**config.mk**
```make
export PLATFORM = asap7
export DESIGN_NAME = cpu_control
export DESIGN_NICKNAME = d
export VERILOG_FILES = /design/src/rtl/cpu_control.sv
export SDC_FILE = /design/constraint.sdc
export NUM_CORES = 1
export LEC_CHECK = 0
export BUFFER_PORTS_ARGS = -buffer_cell BUFx2_ASAP7_75t_R
export CORE_MARGIN = 3
export CORE_UTILIZATION = 43
export CORNER = BC
export CTS_CLUSTER_DIAMETER = 15
export DETAILED_ROUTE_END_ITERATION = 6
export GPL_ROUTABILITY_DRIVEN = 0
export PLACE_DENSITY = 0.75
export SYNTH_ARGS = -nofsm -noshare
export SYNTH_HDL_FRONTEND = slang
export SYNTH_SLANG_ARGS = --single-unit
```
**constraint.sdc**
```tcl
# times in ps, capacitances in fF
create_clock -name clk -period 240 [get_ports clk]
set_input_delay 48 -clock clk [delete_from_list [all_inputs] [get_ports clk]]
set_output_delay 48 -clock clk [all_outputs]
set_load 0.5 [all_outputs]
```
**src/rtl/cpu_control.sv**
```systemverilog
`default_nettype none
// ============================================================================
//  Module   : cpu_control
//  Purpose  : Control unit for a simple multi-cycle processor. Captures a
//             9-bit instruction III_XXX_YYY from din when run is seen in T0,
//             then sequences bus-source selects and register load strobes
//             for mv, mvi, add and sub across states T0..T3.
//  Ports    : clk     - system clock, rising edge
//             resetn  - asynchronous active-low reset
//             run     - start request, sampled in T0 only
//             din     - external data, din[8:0] = instruction word
//             select  - one-hot bus source {R7..R0, G, din}
//             r_in    - register file write enables, bit n = Rn
//             ir_in   - instruction register load strobe
//             a_in    - ALU A-operand register load
//             g_in    - ALU result register G load
//             addsub  - ALU operation, 0 = add, 1 = subtract
//             done    - last cycle of the current instruction
//  Revision : 1.0 - initial release
// ============================================================================
module cpu_control #(
  parameter int word = 16
) (
  input  logic            clk,
  input  logic            resetn,
  input  logic            run,
  input  logic [word-1:0] din,
  output logic [9:0]      select,
  output logic [7:0]      r_in,
  output logic            ir_in,
  output logic            a_in,
  output logic            g_in,
  output logic            addsub,
  output logic            done
);

  typedef enum logic [1:0] {
    T0 = 2'd0,
    T1 = 2'd1,
    T2 = 2'd2,
    T3 = 2'd3
  } state_t;

  localparam logic [2:0] OP_MV  = 3'b000;
  localparam logic [2:0] OP_MVI = 3'b001;
  localparam logic [2:0] OP_ADD = 3'b010;
  localparam logic [2:0] OP_SUB = 3'b011;

  state_t     state_q, state_d;
  logic [8:0] ir_q, ir_d;
  logic [2:0] opcode, rx, ry;

  assign opcode = ir_q[8:6];
  assign rx     = ir_q[5:3];
  assign ry     = ir_q[2:0];

  // Only the instruction field of din is used by the control unit.
  if (word > 9) begin : g_din_unused
    logic unused_din_hi;
    assign unused_din_hi = ^din[word-1:9];
  end

  // Register Rn sits at select bit n+2 (bit0 = din, bit1 = G).
  function automatic logic [9:0] sel_reg(input logic [2:0] n);
    return 10'd4 << n;
  endfunction

  function automatic logic [7:0] wr_reg(input logic [2:0] n);
    return 8'd1 << n;
  endfunction

  always_ff @(posedge clk or negedge resetn) begin
    if (!resetn) begin
      state_q <= T0;
      ir_q    <= '0;
    end else begin
      state_q <= state_d;
      ir_q    <= ir_d;
    end
  end

  always_comb begin
    state_d = state_q;
    ir_d    = ir_q;
    select  = '0;
    r_in    = '0;
    ir_in   = 1'b0;
    a_in    = 1'b0;
    g_in    = 1'b0;
    addsub  = 1'b0;
    done    = 1'b0;

    case (state_q)
      T0: begin
        // Reset forces T0 asynchronously; gating with resetn keeps the
        // load strobe low while reset is held even if run is high.
        ir_in = run & resetn;
        if (run) begin
          ir_d    = din[8:0];
          state_d = T1;
        end
      end

      T1: begin
        case (opcode)
          OP_MV: begin
            select  = sel_reg(ry);
            r_in    = wr_reg(rx);
            done    = 1'b1;
            state_d = T0;
          end
          OP_MVI: begin
            select  = 10'd1;
            r_in    = wr_reg(rx);
            done    = 1'b1;
            state_d = T0;
          end
          OP_ADD, OP_SUB: begin
            select  = sel_reg(rx);
            a_in    = 1'b1;
            state_d = T2;
          end
          default: begin
            // Undefined opcodes retire immediately with no side effects.
            done    = 1'b1;
            state_d = T0;
          end
        endcase
      end

      T2: begin
        select  = sel_reg(ry);
        g_in    = 1'b1;
        addsub  = (opcode == OP_SUB);
        state_d = T3;
      end

      T3: begin
        select  = 10'd2;
        r_in    = wr_reg(rx);
        done    = 1'b1;
        state_d = T0;
      end

      default: begin
        state_d = T0;
      end
    endcase
  end

endmodule
`default_nettype wire

```
==> results of run 1 <==
-- routing by layer --
layer	global-route usage, %	up-vias	share of wire, %
M3	5.68	72	45
M6	0	0	0
M2	5.23	493	32
M1	-	387	-
M4	1.61	22	12
M5	2.05	0	9.5
M7	0	-	0
-- cell usage in the layout, fill, tap and decap left out, types with 2 or more instances in the layout --
cell / count
DFFASRHQNx1: 11
INVx1: 12
AO32x1: 6
OA21x2: 4
BUFx3: 6
NAND2x1: 2
AND2x2: 7
NOR2x1: 15
AND5x1: 2
AO21x1: 10
AND3x1: 3
TIEHIx1: 11
AO33x2: 2
BUFx2: 38
-- cell families (layout without fill, tap and decap cells) --
family / Yosys count / in the layout / share of synthesized area (%)
other: 1 / 11 / 0.386
buffers and inverters: 19 / 58 / 12.0
AO/OA/AOI/OAI: 22 / 22 / 20.1
flip-flops: 11 / 11 / 36.8
AND/OR/NAND/NOR: 36 / 36 / 30.8
-- registers in the layout, indices dropped and copies added, names as in the netlist --
name,cells
ir_q,9
state_q,2
-- metrics by stage --
step           power [uW]  hold WS, ps  instances  worst slack [ps]  util, %
6_report              460         17.7        174              5.30     62.9
5_1_grt               479         17.6        174             0.439     62.9
4_1_cts               456         18.8        172              2.16     62.1
3_5_place_dp          391         52.4        164              28.9     59.3
3_3_place_gp          387         52.4        164              30.7     59.3
2_1_floorplan         361         31.1         99              50.6        -
-- timing repair --
action | in CTS | in global routing
setup endpoints to repair | 5 | 3
setup buffers | 4 | 2
gates resized for setup | 0 | 1
-- worst paths after layout --
kind | slack, ps | end | from | cells past startpoint
worst min register to register | 56 | ir_q[2] | ir_q[2] | 2
worst max register to register | 90 | ir_q[5] | state_q[1] | 4
max in group asynchronous | 212 | state_q[1] | resetn | 1
worst max-delay path | 5 | select[4] | state_q[0] | 6
worst min-delay path | 18 | ir_q[3] | resetn | 1
min in group clk | 30 | ir_q[2] | din[2] | 2
-- cell type report --
class                      count  area, sq um  share of cell area, %
clock buffer                   4        0.292                   1.88
tie                           11        0.481                   3.10
tap                           36         1.05                   6.77
timing repair buffer          41         3.15                   20.3
multi-input combinational     58         5.77                   37.2
inverter                      13        0.598                   3.85
sequential                    11         4.17                   26.9
-- worst max-delay path: stages, from the launching register on --
cell	delay, ps
DFFASRHQNx1	43
BUFx6f	18
INVx3	7
AND4x2	33
AND2x4	18
AO33x2	22
BUFx2	14
-- where the power goes --
part | internal [uW] | switching (uW)
clock network | 22.1 | 23.7
logic | 136 | 117
registers | 112 | 50.2
total | 270 | 190
==> summary.txt, run 1 <==
status: complete, no violations
vias: 974
Die H: 11.1 microns
clk slew on worst S/H paths: 16 ps
Final Slew Violations: 0
Worst Path Arrival: 187 ps
yosys warns: 1
Placed Instance Area: 14.6 sq um
H-tree levels: 1
critical path class: flop to primary output
vias in the first global route: 909
synth top area cells: DFFASRHQNx1, NOR2x1, AO21x1, AO32x1, AND2x2
CTS max path bufs: 2
Cells after Synth: 89
most frequent cell after synthesis: NOR2x1
maxcap violations: 0
Finished Cell Area: 15.5 sq um
share of cells above drive strength 1: 46.4%
fill count: 146
Antenna Nets Post-Route: 0
RSZ-0062 raised after global routing: no
Initial Util: 45.9%
ys async rst share: 100%
die area: 124 sq um
Setup Viol. Count Final: 0
# rows: 18
Synth Area per Inst: 0.127 sq um
Num CTS Buffers: 3
fin crit share: 97.8%
Slew HR: 85.3%
Layout Nets: 158
crit path time final: 235 ps
worst vdd ir: 9.49 mV
DRT Pass-1 Iters: 4
Commonest cells post-synth: NOR2x1, INVx1, DFFASRHQNx1
register area share after synthesis: 36.8%
Layout area overhead: 36.9%
worst slew pin tran: 47.0 ps
Post-Route Skew: 1.50 ps
M3 wire len: 138 microns
clock sinks: 11
number of synthesized register bits: 11
leak pwr: 0.00826 uW
Synth top area share: 36.8%
ys flop type: DFFASRHQNx1
DR iter-0 viols: 54
routed length per instance: 1.75 microns
worst skew pair latency: 29 ps
DP HPWL: 260 microns
core area: 24.7 sq um
Setup TNS Final: 0 ps
crit-path max FO: 7
Routed WL: 305 microns
routed length on M4: 38 microns
Final Hold Fails: 0
residual DRC count: 0
crit path launch type: flop
Ports: 42
Root Driver: BUFx2
Die X: 11.1 microns
CTS Hold Bufs: 0
Netlist cell types: 22
PwrDens: 29,700 nW/um^2
worst hold path type: primary input to asynchronous set/reset pin
I/O Buffers: 34
Routed M2 length: 98 microns
Post-Syn Area: 11.3 sq um
gr ovfl total: 0
CP endpoint kind: primary output
Total GRT Usage: 2.96%
DR vias/cell: 5.60
leading area contributor after synthesis: DFFASRHQNx1
first-pass GRT wire length: 461 microns
WP data required: 192 ps
# diodes: 0
fmax: 4260 MHz
TritonCTS clock tree: built
largest net degree at the start of global routing: 19
(Power assumes the default switching activity.)
==> inputs of run 2 (changes only) <==
--- a/config.mk
+++ b/config.mk
@@ -6,13 +6,14 @@
 export NUM_CORES = 1
 export LEC_CHECK = 0
 export BUFFER_PORTS_ARGS = -buffer_cell BUFx2_ASAP7_75t_R
+export CORE_ASPECT_RATIO = 0.6
 export CORE_MARGIN = 3
-export CORE_UTILIZATION = 43
+export CORE_UTILIZATION = 42
 export CORNER = BC
 export CTS_CLUSTER_DIAMETER = 15
 export DETAILED_ROUTE_END_ITERATION = 6
 export GPL_ROUTABILITY_DRIVEN = 0
-export PLACE_DENSITY = 0.75
+export PLACE_DENSITY = 0.84
 export SYNTH_ARGS = -nofsm -noshare
 export SYNTH_HDL_FRONTEND = slang
 export SYNTH_SLANG_ARGS = --single-unit
==> constraint.sdc (replaced) <==
# times in ps, capacitances in fF
create_clock -name clk -period 205 [get_ports clk]
set_input_delay 41 -clock clk [delete_from_list [all_inputs] [get_ports clk]]
set_output_delay 41 -clock clk [all_outputs]
set_load 0.5 [all_outputs]
==> run 2 against run 1 <==
Compared with the run above:
- the run now ends with negative setup slack unresolved
- core utilization rose by 3.9 points
- sequential power is 12% higher
- count of clock-buffer cells in the layout stayed put
- die area grew 2.7%
- first-iteration DRC count down 54%
- setup slack worse by 22 ps
- critical path depth shrank 1
- clock power grew 74%
- non-clock buffer count increased by 7
- hold slack lost 7.6 ps
- clock skew up 0.39 ps
- final area increased by 8.1%
- critical path type unchanged
- largest power group unchanged
==> summary.txt, run 2 (synthesis results as in run 1) <==
DR vias/cell: 5.92 (+5.7%)
crit path time final: 221 ps
DR iter-0 viols: 25 (-54%)
largest registers: ir_q: 9 flops, state_q: 2 flops
most frequent cells in the layout: BUFx3, BUFx2, NOR2x1, INVx1
Routed M2 length: 111 microns (+13%)
Post-Route Skew: 1.90 ps (+0.392 ps)
first-pass GRT wire length: 497 microns (+7.8%)
Worst Path Arrival: 180 ps (-6 ps)
maxcap violations: 0 (unchanged)
Largest register FFs: 9 (unchanged)
TritonCTS clock tree: built
core area: 25.1 sq um (+1.8%)
status: finished with violations
Layout Nets: 165 (+4.4%)
failing checks: negative setup slack
Cell Chain, Critical Path: INVx1 -> AND2x6 -> OA21x2 -> AO33x2 -> BUFx3
worst slew pin tran: 47.5 ps (+0.466 ps)
residual DRC count: 0 (unchanged)
# rows: 14 (-4)
M3 wire len: 126 microns (-8.7%)
Most flops, register: ir_q
vias in the first global route: 960 (+5.6%)
leak pwr: 0.00982 uW (+19%)
R2R Path Start: state_q[0]
RSZ-0062 raised after global routing: yes
Layout area overhead: 48.0%
critical path class: flop to primary output
Total GRT Usage: 3.04% (+0.075 points)
fin worst setup slack: -16.4 ps (-21.7 ps)
die area: 127 sq um (+2.7%)
CP peak stage delay: 55 ps (+12 ps)
Antenna Nets Post-Route: 0 (unchanged)
worst hold path type: primary input to asynchronous set/reset pin
crit path launch type: flop
most common cell after layout, fill and taps aside: BUFx3
Routed WL: 320 microns (+4.9%)
PwrDens: 37,100 nW/um^2 (+25%)
largest net degree at the start of global routing: 19 (unchanged)
vias: 1,024 (+5.1%)
Finished Cell Area: 16.8 sq um (+8.1%)
I/O Buffers: 34 (unchanged)
CTS max path bufs: 2 (unchanged)
CP endpoint kind: primary output
Final Slew Violations: 0 (unchanged)
Die X: 12.7 microns (+14%)
Setup Viol. Count Final: 18 (+18)
Root Driver: BUFx2
routed length on M4: 57 microns (+50%)
Die H: 10.0 microns (-10%)
Initial Util: 45.1% (-0.80 points)
DP HPWL: 266 microns (+2.2%)
gr ovfl total: 0 (unchanged)
Num CTS Buffers: 3 (unchanged)
Setup crit start: state_q[1]
slowest stage cell, crit path: DFFASRHQNx1
H-tree levels: 1 (unchanged)
routed length per instance: 1.85 microns (+5.5%)
# diodes: 0 (unchanged)
fin crit share: 108%
WP data required: 164 ps (-28 ps)
Final Hold Fails: 0 (unchanged)
Ports: 42 (unchanged)
crit-path max FO: 5 (-2)
DRT Pass-1 Iters: 4 (unchanged)
Placed Instance Area: 15.0 sq um (+2.6%)
pre-CTS setup slack: 11.8 ps (-17.2 ps)
clock sinks: 11 (unchanged)
fill count: 132 (-9.6%)
clk slew on worst S/H paths: 16 ps (about the same)
CTS Hold Bufs: 0 (unchanged)
share of cells above drive strength 1: 50.3% (+4.0 points)
worst skew pair latency: 29 ps (about the same)
fmax: 4520 MHz
worst vdd ir: 5.38 mV (-43%)
Slew HR: 85.2% (-0.15 points)
[run 2: changes by cell type in the layout (fill, tap and decap cells not counted), sizes merged]
cell,delta
BUF,+7
[run 2: timing repair]
item	in CTS	in global routing
setup endpoints to repair	9	20
gates resized for setup	23	4
pin swaps	14	9
setup buffers	6	2
[run 2: critical path: cells and delay by family, from the launching register on]
kind | cells | cell delay, ps
DFF | 1 | 55
AOI/OAI and AO/OA | 2 | 48
buffers and inverters | 2 | 27
and+or+nand+nor | 1 | 20
[run 2: worst paths after layout]
kind | endpoint | slack [ps] | cells past startpoint
worst max-delay path | select[6] | -16 | 5
worst min-delay path | ir_q[6] | 10 | 1
worst max register to register | ir_q[3] | 33 | 6
worst min register to register | ir_q[2] | 59 | 2
max in group asynchronous | ir_q[5] | 184 | 1
min in group clk | ir_q[2] | 22 | 2
[run 2: final cells by class]
cell class	count	area (sq um)	area share [%]
Multi-Input combinational cell	58	6.17	36.8
Sequential cell	11	4.17	24.9
Timing Repair Buffer	48	4.08	24.3
Tap cell	28	0.816	4.87
Inverter	13	0.598	3.57
Tie cell	11	0.481	2.87
Clock buffer	4	0.452	2.70
[run 2: where the power goes]
part / leakage, uW / internal [uW] / switching [uW]
Sequential: 0.00125 / 131 / 50.8
Combinational: 0.00821 / 195 / 165
Clock: 0.000359 / 52.3 / 27.6
Total: 0.00982 / 379 / 243
[run 2: per-layer routing]
layer  part of all wire, %  global-route usage [%]  up-vias
M4                      18                    2.52       16
M3                      39                    5.20       90
M5                     7.2                    1.32        0
M2                      35                    5.99      517
M1                       -                       -      401
M7                       0                       0        -
M6                       0                       0        0
[run 2: per-stage QoR]
| step | power (uW) | util, % | TNS [ps] | std cells | hold slack [ps] |
|---|---|---|---|---|---|
| finish | 622 | 66.8 | -140 | 173 | 10.1 |
| floorplan | 423 | - | 0 | 99 | 24.1 |
| global placement | 485 | 59.8 | 0 | 163 | 45.9 |
| detailed placement | 491 | 59.8 | 0 | 163 | 45.8 |
| global route | 645 | 66.8 | -230 | 173 | 9.56 |
| CTS | 614 | 66.5 | -130 | 173 | 10.5 |
==> inputs of run 3 (changes only) <==
--- a/config.mk
+++ b/config.mk
@@ -14,6 +14,7 @@
 export DETAILED_ROUTE_END_ITERATION = 6
 export GPL_ROUTABILITY_DRIVEN = 0
 export PLACE_DENSITY = 0.84
+export REMOVE_ABC_BUFFERS = 1
 export SYNTH_ARGS = -nofsm -noshare
 export SYNTH_HDL_FRONTEND = slang
 export SYNTH_SLANG_ARGS = --single-unit
==> run 3 against run 2 <==
Compared with the run above:
- the run still ends with negative setup slack unresolved
- power shrank 0.14%
- wire length grew 13%
- register-to-register slack gained 7 ps
- critical path depth is the same
- first-iteration DRC count shrank 60%
- core utilization shrank 1.2 points
- setup slack lost 6.4 ps
- fmax shrank 2.8%
- final area shrank 1.7%
- flip-flop and latch count is the same
- critical endpoint unchanged
- largest cell class unchanged
==> summary.txt, run 3 (synthesis results as in run 1) <==
RSZ-0062 raised after global routing: yes
Final Slew Violations: 0 (unchanged)
Layout Nets: 165 (unchanged)
Antenna Nets Post-Route: 0 (unchanged)
worst skew pair latency: 30 ps (about the same)
H-tree levels: 1 (unchanged)
TritonCTS clock tree: built
fill count: 141 (+6.8%)
worst vdd ir: 6.29 mV (+17%)
CTS max path bufs: 2 (unchanged)
PwrDens: 37,700 nW/um^2 (+1.6%)
post-layout util: 65.6% (-1.2 points)
Setup Viol. Count Final: 17 (-1)
DR vias/cell: 6.13 (+3.5%)
leak pwr: 0.00962 uW (-2.1%)
clock sinks: 11 (unchanged)
WP data required: 164 ps (about the same)
# diodes: 0 (unchanged)
Largest register FFs: 9 (unchanged)
vias in the first global route: 987 (+2.8%)
Die X: 12.7 microns (unchanged)
DRT Pass-1 Iters: 2 (-2)
DR iter-0 viols: 10 (-60%)
Routed WL: 360 microns (+13%)
largest net degree at the start of global routing: 19 (unchanged)
Layout area overhead: 45.4%
DP HPWL: 282 microns (+6.1%)
die area: 127 sq um (unchanged)
Pwr Total: 621 uW (-0.14%)
crit path time final: 228 ps (+6.38 ps)
failing checks: negative setup slack
clk slew on worst S/H paths: 17 ps (about the same)
Placed Instances: 162 (-0.61%)
Num CTS Buffers: 3 (unchanged)
Final Hold Fails: 0 (unchanged)
share of cells above drive strength 1: 49.7% (-0.69 points)
most common cell after layout, fill and taps aside: BUFx3
crit path launch type: flop
Initial Util: 45.1% (unchanged)
worst slew pin tran: 45.9 ps (-1.52 ps)
crit-path max FO: 5 (unchanged)
Total GRT Usage: 3.40% (+0.36 points)
# rows: 14 (unchanged)
Most flops, register: ir_q
CP endpoint kind: primary output
largest registers: ir_q: 9 flops, state_q: 2 flops
critical path class: flop to primary output
Die H: 10.0 microns (unchanged)
I/O Buffers: 34 (unchanged)
final std cells w/o fill: 173 (unchanged)
Worst Path Arrival: 187 ps (+6 ps)
Root Driver: BUFx2
gr ovfl total: 0 (unchanged)
Placed Instance Area: 14.9 sq um (-0.58%)
worst hold path type: primary input to asynchronous set/reset pin
status: finished with violations
core area: 25.1 sq um (unchanged)
fin worst setup slack: -22.8 ps (-6.38 ps)
first-pass GRT wire length: 537 microns (+8.0%)
residual DRC count: 0 (unchanged)
most frequent cells in the layout: BUFx3, BUFx2, NOR2x1, INVx1
vias: 1,060 (+3.5%)
Slew HR: 85.6% (+0.48 points)
fmax: 4390 MHz (-2.8%)
Ports: 42 (unchanged)
Finished Cell Area: 16.5 sq um (-1.7%)
maxcap violations: 0 (unchanged)
Setup TNS Final: -242 ps (-102 ps)
routed length per instance: 2.08 microns (+12%)
Post-Route Skew: 1.67 ps (-0.229 ps)
fin crit share: 111% (+3.1 points)
==> run 3: changes by cell type in the layout (fill, tap and decap cells not counted) <==
| cell | previous run | this run |
|---|---|---|
| NAND2x2 | 1 | 0 |
| BUFx2 | 19 | 20 |
| AND4x2 | 0 | 1 |
| AND4x1 | 2 | 1 |
| AND5x2 | 2 | 1 |
| BUFx6f | 2 | 1 |
| NAND2x1 | 1 | 2 |
| AND5x1 | 0 | 1 |
==> run 3: cell type report <==
| cell class | instances | area [sq um] | area share [%] |
|---|---|---|---|
| Inverter | 13 | 0.598 | 3.63 |
| Tie cell | 11 | 0.481 | 2.92 |
| Timing Repair Buffer | 48 | 4.01 | 24.3 |
| Multi-Input combinational cell | 58 | 5.95 | 36.1 |
| Clock buffer | 4 | 0.452 | 2.74 |
| Sequential cell | 11 | 4.17 | 25.3 |
| Tap cell | 28 | 0.816 | 4.96 |
==> run 3: routing by layer <==
metal | global-route usage, % | routed length [microns] | vias to the layer above
M6 | 0 | 0 | 0
M2 | 5.83 | 112 | 546
M3 | 6.74 | 163 | 87
M1 | - | - | 401
M4 | 2.49 | 51 | 26
M7 | 0 | 0 | -
M5 | 1.64 | 34 | 0
==> run 3: power breakdown <==
group	total (uW)	internal (uW)	switching (uW)
Combinational	355	191	164
Clock	82.1	52.4	29.8
Sequential	184	131	52.7
==> run 3: per-stage QoR <==
step,hold slack [ps],setup WS [ps]
final,10.4,-22.8
after global routing,10.4,-24.4
after CTS,10.7,-18.2
after detailed placement,45.6,13.9
after global placement,45.8,16.4
after floorplan,24.1,15.4
==> run 3: timing repair <==
action                                  in CTS  in global routing
cloned                                       0                  0
hold buffers                                 0                  0
pin swaps                                    9                  5
endpoints found under the setup margin      16                 18
resized for setup                           20                  0
setup buffers                                5                  2
==> run 3: worst max-delay path: stages, from the launching register on <==
cell	delay, ps
DFFASRHQNx1	57
INVx1	15
AND2x6	21
OA21x2	21
AO33x2	28
BUFx3	13
==> run 3: worst paths after layout <==
path	cells after the start	startpoint	slack [ps]	end
max	5	state_q[1]	-23	select[6]
min	1	resetn	10	ir_q[8]
max reg2reg	4	state_q[1]	40	ir_q[8]
min reg2reg	2	ir_q[6]	58	ir_q[6]
max in group asynchronous	1	resetn	185	state_q[1]
min in group clk	2	din[0]	21	ir_q[0]
